File: config.mk
export PLATFORM = ihp-sg13g2
export DESIGN_NAME = serial_tx_cnt_shift
export DESIGN_NICKNAME = d
export VERILOG_FILES = /design/src/rtl/serial_tx_cnt_shift.sv
export SDC_FILE = /design/constraint.sdc
export NUM_CORES = 1
export LEC_CHECK = 0
export CORE_AREA = 18 18 81 84
export CTS_BUF_LIST = sg13g2_buf_8
export DETAILED_ROUTE_END_ITERATION = 8
export DIE_AREA = 0 0 99 102
export DONT_BUFFER_PORTS = 1
export HOLD_SLACK_MARGIN = 0.02
export PLACE_DENSITY_LB_ADDON = 0.2
export SLEW_MARGIN = 20
export SYNTH_ARGS = -nofsm -noshare
export SYNTH_HDL_FRONTEND = slang
export SYNTH_SLANG_ARGS = --single-unit
File: constraint.sdc
create_clock -name clk -period 1.1 [get_ports clk]
set_input_delay 0.22 -clock clk [delete_from_list [all_inputs] [get_ports clk]]
set_output_delay 0.22 -clock clk [all_outputs]
set_load 0.05 [all_outputs]
File: src/rtl/serial_tx_cnt_shift.sv
// serial_tx_cnt_shift: framed parallel-in/serial-out transmitter (start bit 1, then WIDTH data bits MSB first)
module serial_tx_cnt_shift #(
  parameter int WIDTH = 8,
  parameter int CNT_W = 4
) (
  input  logic             clk,
  input  logic             rst,
  input  logic             en,
  input  logic             start,
  input  logic [WIDTH-1:0] PI,
  output logic             so,
  output logic             busy,
  output logic             done,
  output logic [CNT_W-1:0] bit_cnt
);
  typedef enum logic [1:0] {IDLE, SSTART, DATA, FIN} state_t;
  state_t           state_q, state_d;
  logic [WIDTH-1:0] shreg_q, shreg_d;
  logic [CNT_W-1:0] cnt_q, cnt_d;
  logic             so_q, so_d, busy_q, busy_d, done_q, done_d;
  always_comb begin
    state_d = state_q;
    shreg_d = shreg_q;
    cnt_d   = cnt_q;
    so_d    = so_q;
    busy_d  = busy_q;
    done_d  = done_q;
    if (en) begin
      case (state_q)
        SSTART: begin
          so_d    = shreg_q[WIDTH-1];
          shreg_d = shreg_q << 1;
          cnt_d   = '0;
          state_d = DATA;
        end
        DATA: begin
          if (cnt_q == CNT_W'(WIDTH - 1)) begin
            so_d    = 1'b0;
            busy_d  = 1'b0;
            done_d  = 1'b1;
            cnt_d   = '0;
            state_d = FIN;
          end else begin
            so_d    = shreg_q[WIDTH-1];
            shreg_d = shreg_q << 1;
            cnt_d   = cnt_q + CNT_W'(1);
          end
        end
        default: begin
          // IDLE and FIN both accept a word; FIN accepting gives the back-to-back single-gap case
          if (start) begin
            shreg_d = PI;
            so_d    = 1'b1;
            busy_d  = 1'b1;
            done_d  = 1'b0;
            cnt_d   = '0;
            state_d = SSTART;
          end else begin
            so_d    = 1'b0;
            busy_d  = 1'b0;
            done_d  = 1'b0;
            state_d = IDLE;
          end
        end
      endcase
    end
  end
  always_ff @(posedge clk or negedge rst) begin
    if (!rst) begin
      state_q <= IDLE;
      shreg_q <= '0;
      cnt_q   <= '0;
      so_q    <= 1'b0;
      busy_q  <= 1'b0;
      done_q  <= 1'b0;
    end else begin
      state_q <= state_d;
      shreg_q <= shreg_d;
      cnt_q   <= cnt_d;
      so_q    <= so_d;
      busy_q  <= busy_d;
      done_q  <= done_d;
    end
  end
  assign so      = so_q;
  assign busy    = busy_q;
  assign done    = done_q;
  assign bit_cnt = cnt_q;
endmodule

==> results.cfg, run 1 <==
[worst_setup_path]
timing.critical_path.from_type = flop
setup.worst_path.end_class = flop
reg2regPathDepth = 6
critPathArrivalTime_ns = 1.02
worst_path_largest_cell_delay_ns = 0.23
cpMaxStageDelayCell = dfrbpq_1
cp_cell_sequence = buf_1 > nor2b_2 > nand3_1 > buf_4 > nand2_1 > a221oi_1
critPathMaxFanout = 7
crit_type = reg2reg
worstSetupPathDepth = 6
worst-path-buf-inv = 2
worstPathRequired_ns = 1.10
cpLargestDelayFamily = buffers and inverters

[cells_and_area]
antennaDiodeCount = 0
most-common-layout-cells = o21ai_1, dfrbpq_1, inv_1
fillCellCount = 253
fin_area_sq_mm = 0.00200
fin_cells = 136
layout.cells.most_common = o21ai_1
layout.area.seq_sq_um = 833
final_core_utilization_pct = 49.9
post_route_cells_drive_above_1_share_pct = 8.09
multi_input_comb_area_sq_um = 862
area_growth_pct = 3.96
num-nets-final = 147

[grt]
grt_max_degree = 21
grtUsageTotal_pct = 4.94
globalRoute.totalOverflow = 0
first_global_vias = 889
grt_first_pass_wirelength_um = 5520
antenna_found_initial = 0

[routing]
drc_errors = 0
vias = 890
initialDrtViolationCount = 86
drt-total-wl_um = 3330
final_antenna_net_count = 0
via_per_inst = 6.54
detail_route.first_pass.iterations = 4
detail_route.wl_per_cell_um = 24.5

[pwr]
power_frac_comb_pct = 30.7
power_frac_seq_pct = 49.8
max-vdd-ir-drop_uv = 8960
total_power_divided_by_cell_area_mw_per_mm2 = 1330
intPower_mw = 1.84
power_leakage_nw = 132
clk_network_pwr_share_pct = 19.5
total_switching_power_mw = 0.821
p_sw_share_pct = 30.9

[timing]
tns_ns = 0
max_fanout_violation_count = 0
drv_slew = 0
max_slew.worst_pin.slew_ns = 0.256
fin_crit_sh_pct = 93.1
maxSlewHeadroom_pct = 89.8
max_freq_mhz = 977
timing.final.hold_violations = 0
setup_viol_count_final = 0
final.min_clock_period_ns = 1.02
timing.final.ws_setup_ns = 0.0763
clock_skew_ns = 0.00206

[placed_design]
buffer_ports.inserted = 0
gp_congestion = 0.461
pre_cts_slack_ns = 0.0848
detailed_place_hpwl_um = 2490
dpl.cell_count = 126
place_area_sq_mm = 0.00185

[yosys]
synthesis.area_per_instance_sq_um = 15.7
ys_seq_elements = 17
ys_warn_count = 1
post_synth_inst_count = 123
synth_sequential_area_ratio_pct = 43.3
synth_net_count = 135
synthesis.area_sq_mm = 0.00193
synth_cell_types = 24

[floorplan]
placementRows = 17
die_area_sq_mm = 0.0101
die_width_um = 99
initial_utilization_pct = 48.0
ios = 19
die_h_um = 102
number_of_tap_cells_inserted = 0
core_sq_mm = 0.00401

[job]
maxCapViolCount = 0

[clock_network]
clock-sinks = 17
clock_tree.buffer_depth = 2
clockRootBuffer = buf_8
cts_max_level = 2
path_clk_slew_ns = 0.03
total_of_hold_buffers_inserted_after_clock_tree_synthesis = 0
cts_made_buffers = 5
tritoncts = built
clk_latency_ns = 0.14

[run_status]
status = completed

[hold_path]
hold_class = in2async
## power by group through the flow
stage               Clock, mW  Sequential, mW  Combinational [mW]
floorplan                   0            1.38               0.753
global placement            0            1.33               0.807
detailed placement          0            1.33               0.818
CTS                     0.529            1.33               0.820
global route            0.550            1.35               0.916
finish                  0.518            1.32               0.816
## worst paths after layout
| check | slack, ns | startpoint | endpoint |
|---|---|---|---|
| worst min register to register | 0.29 | shreg_q[7]$_DFFE_PN0P_ | shreg_q[7]$_DFFE_PN0P_ |
| max in group asynchronous | 0.90 | rst | busy$_DFFE_PN0P_ |
| worst max-delay path | 0.08 | state_q[0]$_DFFE_PN0P_ | shreg_q[2]$_DFFE_PN0P_ |
| worst min-delay path | 0.18 | rst | shreg_q[0]$_DFFE_PN0P_ |
| worst max register to register | 0.08 | state_q[0]$_DFFE_PN0P_ | shreg_q[2]$_DFFE_PN0P_ |
| min in group clk | 0.20 | en | bit_cnt[1]$_DFFE_PN0P_ |
## layer usage
layer   routed length, um  GRT usage, %
Metal5                  0             0
Metal4                 76             0
Metal2               1840          12.6
Metal3               1410          7.66
## cell usage after synthesis, drive strengths merged
| cell type | n | share of area [%] |
|---|---|---|
| nand4 | 2 | 1.1 |
| and3 | 1 | 0.66 |
| nand2b | 3 | 1.4 |
| nor2b | 4 | 2.1 |
| o21ai | 22 | 10 |
| a221oi | 5 | 3.8 |
| xnor2 | 2 | 1.5 |
| nand3 | 4 | 1.9 |
| a21oi | 8 | 3.8 |
| nand3b | 7 | 4.6 |
| nand2 | 9 | 3.4 |
| nor3 | 2 | 1.7 |
| a21o | 1 | 0.66 |
| and2 | 4 | 1.9 |
| or2 | 1 | 0.47 |
| nor2 | 4 | 1.5 |
| a22oi | 7 | 3.9 |
| dfrbpq | 17 | 43 |
| inv | 11 | 3.1 |
| buf | 9 | 8.9 |
## cell families after synthesis
kind of cell	count (synthesis)	share of synthesized area, %
AND/OR/NAND/NOR	41	20.7
flip-flops	17	43.3
buffers and inverters	20	12.0
XOR/XNOR	2	1.51
AO/OA/AOI/OAI	43	22.5
## per-stage QoR
stage                     hold WS [ns]  total power, mW
after global routing             0.172             2.81
final                            0.179             2.66
after global placement           0.293             2.14
after floorplan                  0.263             2.13
after CTS                        0.178             2.68
after detailed placement         0.287             2.15
## final cells by class
class / count / area share (%)
multi-input cells: 86 / 43.1
repair buffers: 14 / 5.62
flip-flops and latches: 17 / 41.6
clock inverters: 3 / 0.816
inverters: 11 / 2.99
clock buffers: 5 / 5.89
## state kept, by name (all words and copies together), names as in the netlist
| name | flops |
|---|---|
| shreg_q | 8 |
| bit_cnt | 4 |
| state_q | 2 |
| busy | 1 |
| done | 1 |
| so | 1 |
## repair_timing
action / 4_1_cts / 5_1_grt
endpoints found under the hold margin: 0 / 0
resized for setup: 0 / 0
endpoints found under the setup margin: 0 / 3
setup buffers: 0 / 2
Note: power is estimated with default switching activity, not from simulation.
==> inputs of run 2 (changes only) <==
--- a/config.mk
+++ b/config.mk
@@ -12,6 +12,7 @@
 export DONT_BUFFER_PORTS = 1
 export HOLD_SLACK_MARGIN = 0.02
 export PLACE_DENSITY_LB_ADDON = 0.2
+export SETUP_SLACK_MARGIN = 0.2
 export SLEW_MARGIN = 20
 export SYNTH_ARGS = -nofsm -noshare
 export SYNTH_HDL_FRONTEND = slang
==> run 2 against run 1 <==
Effect of this change: register-to-register slack improved by 0.09 ns; critical path depth unchanged; flip-flop and latch count unchanged; hold slack worse by 0.00062 ns; first-iteration DRC count up 13%; setup slack gained 0.086 ns; fmax rose by 9.2%; cell count up 8.1%; critical path type unchanged; critical endpoint is now bit_cnt[3]$_DFFE_PN0P_; largest power group unchanged.
==> results.cfg, run 2 (synthesis gave the netlist of run 1 again) <==
[routing]
drt-total-wl_um = 3470
final_antenna_net_count = 0
vias = 940
routed-wl-metal3_um = 1570
via_per_inst = 6.39
detail_route.wl_per_cell_um = 23.6
dr_wl_metal4_um = 21
detail_route.first_pass.iterations = 4
drt-metal2-wl_um = 1880
drc_errors = 0
initialDrtViolationCount = 97

[pwr]
power_frac_comb_pct = 34.0
clk_network_pwr_share_pct = 18.5
p_sw_share_pct = 30.6
intPower_mw = 1.96
total_switching_power_mw = 0.864
sum_of_internal_switching_and_leakage_power_mw = 2.82
total_power_divided_by_cell_area_mw_per_mm2 = 1320
power_leakage_nw = 130
max-vdd-ir-drop_uv = 8310
power_frac_seq_pct = 47.5

[grt]
grt_max_degree = 21
globalRoute.totalOverflow = 0
grt_first_pass_wirelength_um = 5500
antenna_found_initial = 0
grtUsageTotal_pct = 4.97
first_global_vias = 907

[cells_and_area]
antennaDiodeCount = 0
fillCellCount = 224
layout.cells.most_common = o21ai_1
most-common-layout-cells = o21ai_1, buf_1, inv_1
post_route_cells_drive_above_1_share_pct = 14.3
area_growth_pct = 10.8
largest_register = shreg_q
num-nets-final = 158
largest_reg_flops = 8

[timing]
setup_viol_count_final = 0
unrepaired_setup_endpoints_after_global_routing = yes
tns_ns = 0
max_slew.worst_pin.slew_ns = 0.255
clock_skew_ns = 0.00303
drv_slew = 0
timing.final.hold_violations = 0
maxSlewHeadroom_pct = 89.8
timing.final.ws_setup_ns = 0.162
fin_crit_sh_pct = 85.2
max_fanout_violation_count = 0
max_freq_mhz = 1070
final.min_clock_period_ns = 0.938

[worst_setup_path]
critPathMaxFanout = 7
timing.critical_path.from_type = flop
worst_path_largest_cell_delay_ns = 0.22
cpLargestDelayFamily = flip-flops
reg2regPathDepth = 6
cpMaxStageDelayCell = dfrbpq_2
critPathArrivalTime_ns = 0.95
reg2reg_slack_ns = 0.16
setup.worst_path.end_class = flop
worstPathRequired_ns = 1.11
worst-path-buf-inv = 2
cp_cell_sequence = buf_8 > or2_1 > o21ai_1 > buf_2 > a21oi_2 > nor2_1
crit_type = reg2reg
worstReg2RegEnd = bit_cnt[3]$_DFFE_PN0P_
worst_flop_to_flop_path_startpoint = state_q[0]$_DFFE_PN0P_

[floorplan]
die_width_um = 99
core_sq_mm = 0.00401
die_area_sq_mm = 0.0101
die_h_um = 102
initial_utilization_pct = 48.0
placementRows = 17
ios = 19
number_of_tap_cells_inserted = 0

[clock_network]
clk_latency_ns = 0.14
clockRootBuffer = buf_8
tritoncts = built
cts_max_level = 2
total_of_hold_buffers_inserted_after_clock_tree_synthesis = 0
clock-sinks = 17
clock_tree.buffer_depth = 2
path_clk_slew_ns = 0.03
cts_made_buffers = 5

[placed_design]
pre_cts_slack_ns = 0.121
buffer_ports.inserted = 0
gp_congestion = 0.460
detailed_place_hpwl_um = 2450

[hold_path]
hold_class = in2async

[job]
maxCapViolCount = 0

[run_status]
status = completed
==> run 2: through the flow <==
stage | cells | hold WS, ns | utilization [%] | cell area [sq um]
2_1_floorplan | 123 | 0.263 | - | 1930
3_3_place_gp | 126 | 0.290 | 46.1 | 1850
3_5_place_dp | 126 | 0.292 | 46.1 | 1850
4_1_cts | 136 | 0.181 | 50.5 | 2030
5_1_grt | 147 | 0.168 | 53.2 | 2130
6_report | 147 | 0.178 | 53.2 | 2130
==> run 2: layout make-up <==
| cell class | count | area [sq um] | area share [%] |
|---|---|---|---|
| clock buffer | 5 | 118 | 5.53 |
| sequential | 17 | 842 | 39.5 |
| clock inverter | 3 | 16.3 | 0.765 |
| multi-input combinational | 86 | 871 | 40.8 |
| timing repair buffer | 25 | 227 | 10.6 |
| inverter | 11 | 59.9 | 2.81 |
==> run 2: how the worst max path moves through the flow <==
stage	to	start	depth (start not counted)
after CTS	shreg_q[1]$_DFFE_PN0P_	bit_cnt[2]$_DFFE_PN0P_	4
after global placement	shreg_q[7]$_DFFE_PN0P_	state_q[1]$_DFFE_PN0P_	4
after global routing	shreg_q[0]$_DFFE_PN0P_	bit_cnt[2]$_DFFE_PN0P_	5
final	bit_cnt[3]$_DFFE_PN0P_	state_q[0]$_DFFE_PN0P_	6
after detailed placement	shreg_q[1]$_DFFE_PN0P_	state_q[1]$_DFFE_PN0P_	4
after floorplan	shreg_q[3]$_DFFE_PN0P_	bit_cnt[0]$_DFFE_PN0P_	5
==> run 2: power groups by stage <==
stage | Sequential, mW | Clock (mW) | Combinational [mW]
final | 1.34 | 0.522 | 0.959
after global placement | 1.33 | 0 | 0.801
after detailed placement | 1.34 | 0 | 0.810
after global routing | 1.36 | 0.557 | 1.07
after floorplan | 1.39 | 0 | 0.752
after CTS | 1.34 | 0.526 | 0.854
==> run 2: what timing repair did <==
item                       4_1_cts  5_1_grt
resized for setup                5        5
pin swaps                        3       11
setup endpoints to repair       11       13
setup buffers                    2       11
==> run 2: layer usage <==
| layer | share of wire, % | vias to the layer above | global-route usage, % |
|---|---|---|---|
| Metal1 | - | 493 | - |
| Metal2 | 54 | 437 | 12.1 |
| Metal3 | 45 | 10 | 8.14 |
| Metal4 | 0.61 | 0 | 0 |
| Metal5 | 0 | - | 0 |
==> run 2: worst register-to-register path, stage by stage (launching register included) <==
cell      delay [ns]
dfrbpq_2        0.22
buf_8           0.09
or2_1           0.11
o21ai_1         0.15
buf_2           0.13
a21oi_2         0.03
nor2_1          0.08
==> inputs of run 3 (changes only) <==
--- a/config.mk
+++ b/config.mk
@@ -5,11 +5,12 @@
 export SDC_FILE = /design/constraint.sdc
 export NUM_CORES = 1
 export LEC_CHECK = 0
+export BUFFER_PORTS_ARGS = -buffer_cell sg13g2_buf_4
+export CAP_MARGIN = 20
 export CORE_AREA = 18 18 81 84
 export CTS_BUF_LIST = sg13g2_buf_8
 export DETAILED_ROUTE_END_ITERATION = 8
 export DIE_AREA = 0 0 99 102
-export DONT_BUFFER_PORTS = 1
 export HOLD_SLACK_MARGIN = 0.02
 export PLACE_DENSITY_LB_ADDON = 0.2
 export SETUP_SLACK_MARGIN = 0.2
==> run 3 against run 2 <==
Effect of this change: clock power about the same; via count grew 8.5%; register-to-register slack better by 0.06 ns; non-clock buffer count rose by 20; clock skew fell by 0.0015 ns; hold slack better by 0.091 ns; critical path type unchanged; critical endpoint is now shreg_q[2]$_DFFE_PN0P_; highest routed layer unchanged.
==> results.cfg, run 3 (synthesis gave the netlist of run 1 again) <==
[cells_and_area]
fin_area_sq_mm = 0.00238
largest_reg_flops = 8
fin_cells = 167
area_growth_pct = 23.8
layout.cells.most_common = buf_1
antennaDiodeCount = 0
most-common-layout-cells = buf_1, o21ai_1, buf_4
num-nets-final = 178
post_route_cells_drive_above_1_share_pct = 22.8
largest_register = shreg_q

[clock_network]
cts_made_buffers = 5
clock_tree.buffer_depth = 2
clock-sinks = 17
path_clk_slew_ns = 0.03
clockRootBuffer = buf_8
tritoncts = built
cts_max_level = 2
clk_latency_ns = 0.14

[floorplan]
placementRows = 17
die_width_um = 99
number_of_tap_cells_inserted = 0
die_area_sq_mm = 0.0101
die_h_um = 102
initial_utilization_pct = 48.0
core_sq_mm = 0.00401
ios = 19

[worst_setup_path]
critical_path_most_common_cell = nor3_2
cpLargestDelayFamily = simple AND/OR/NAND/NOR gates
critPathMaxFanout = 8
timing.critical_path.from_type = flop
worstReg2RegEnd = shreg_q[2]$_DFFE_PN0P_
setup.worst_path.end_class = flop
timing.critical_path.to = shreg_q[2]$_DFFE_PN0P_
worstSetupStartpoint = state_q[0]$_DFFE_PN0P_
reg2reg_slack_ns = 0.22
cp_cell_sequence = nand2b_2 > nor3_2 > nor3_2 > a221oi_1
worstSetupPathDepth = 4
worst_path_largest_cell_delay_ns = 0.22
worst_flop_to_flop_path_startpoint = state_q[0]$_DFFE_PN0P_
worst-path-buf-inv = 0
critPathArrivalTime_ns = 0.87
crit_type = reg2reg
cpMaxStageDelayCell = dfrbpq_2
reg2regPathDepth = 4
worstPathRequired_ns = 1.08

[timing]
setup_viol_count_final = 0
fin_crit_sh_pct = 80.1
clock_skew_ns = 0.00157
unrepaired_setup_endpoints_after_global_routing = yes
maxSlewHeadroom_pct = 90.8
max_slew.worst_pin.slew_ns = 0.230
timing.final.hold_violations = 0
tns_ns = 0
max_fanout_violation_count = 0
max_freq_mhz = 1130
fin_hold_ws_ns = 0.269
final.min_clock_period_ns = 0.881
drv_slew = 0

[routing]
drt-total-wl_um = 3740
drt-metal2-wl_um = 2090
detail_route.first_pass.iterations = 4
dr_wl_metal4_um = 154
drc_errors = 0
detail_route.wl_per_cell_um = 22.4
final_antenna_net_count = 0
vias = 1020
via_per_inst = 6.11
routed-wl-metal3_um = 1490
initialDrtViolationCount = 57

[placed_design]
buffer_ports.inserted = 18
gp_congestion = 0.455
place_area_sq_mm = 0.00215
detailed_place_hpwl_um = 2870
dpl.cell_count = 150

[grt]
grt_first_pass_wirelength_um = 6020
grt_max_degree = 9
globalRoute.totalOverflow = 0
antenna_found_initial = 0
first_global_vias = 1036
grtUsageTotal_pct = 5.56

[hold_path]
hold_class = in2async

[pwr]
max-vdd-ir-drop_uv = 8460
sum_of_internal_switching_and_leakage_power_mw = 2.88
power_leakage_nw = 119
total_power_divided_by_cell_area_mw_per_mm2 = 1210

[run_status]
status = completed

[job]
maxCapViolCount = 0
-- run 3: how the worst min path moves through the flow --
stage / endpoint / depth (start not counted) / from / slack [ns]
after floorplan: shreg_q[7]$_DFFE_PN0P_ / 2 / shreg_q[7]$_DFFE_PN0P_ / 0.26
after detailed placement: shreg_q[7]$_DFFE_PN0P_ / 2 / shreg_q[7]$_DFFE_PN0P_ / 0.28
final: shreg_q[0]$_DFFE_PN0P_ / 1 / rst / 0.27
after global routing: state_q[1]$_DFFE_PN0P_ / 1 / rst / 0.26
after global placement: shreg_q[7]$_DFFE_PN0P_ / 2 / shreg_q[7]$_DFFE_PN0P_ / 0.29
after CTS: shreg_q[0]$_DFFE_PN0P_ / 1 / rst / 0.26
-- run 3: area by class of cell --
type / instances / area, sq um
clock buffers: 5 / 118
flip-flops and latches: 17 / 844
multi-input cells: 86 / 871
clock inverters: 3 / 16.3
fillers: 211 / 1630
repair buffers: 45 / 475
inverters: 11 / 59.9
-- run 3: report_power, final --
| group | switching, mW | internal [mW] |
|---|---|---|
| Sequential | 0.123 | 1.19 |
| Combinational | 0.584 | 0.467 |
| Clock | 0.177 | 0.342 |
| Total | 0.884 | 2.00 |
-- run 3: metrics by stage --
stage	util [%]	setup slack [ns]
2_1_floorplan	-	0.175
3_3_place_gp	53.7	0.115
3_5_place_dp	53.7	0.0899
4_1_cts	57.8	0.211
5_1_grt	59.5	0.164
6_report	59.5	0.219
-- run 3: metal layers --
metal / global-route usage [%] / share of wire (%)
Metal3: 8.66 / 40
Metal5: 0 / 0
Metal2: 13.8 / 56
Metal4: 0.282 / 4.1
-- run 3: timing repair --
action | 4_1_cts | 5_1_grt
gates resized for setup | 3 | 5
setup buffers | 2 | 7
hold buffers | 0 | 0
endpoints found under the setup margin | 10 | 13
pin swaps | 2 | 5
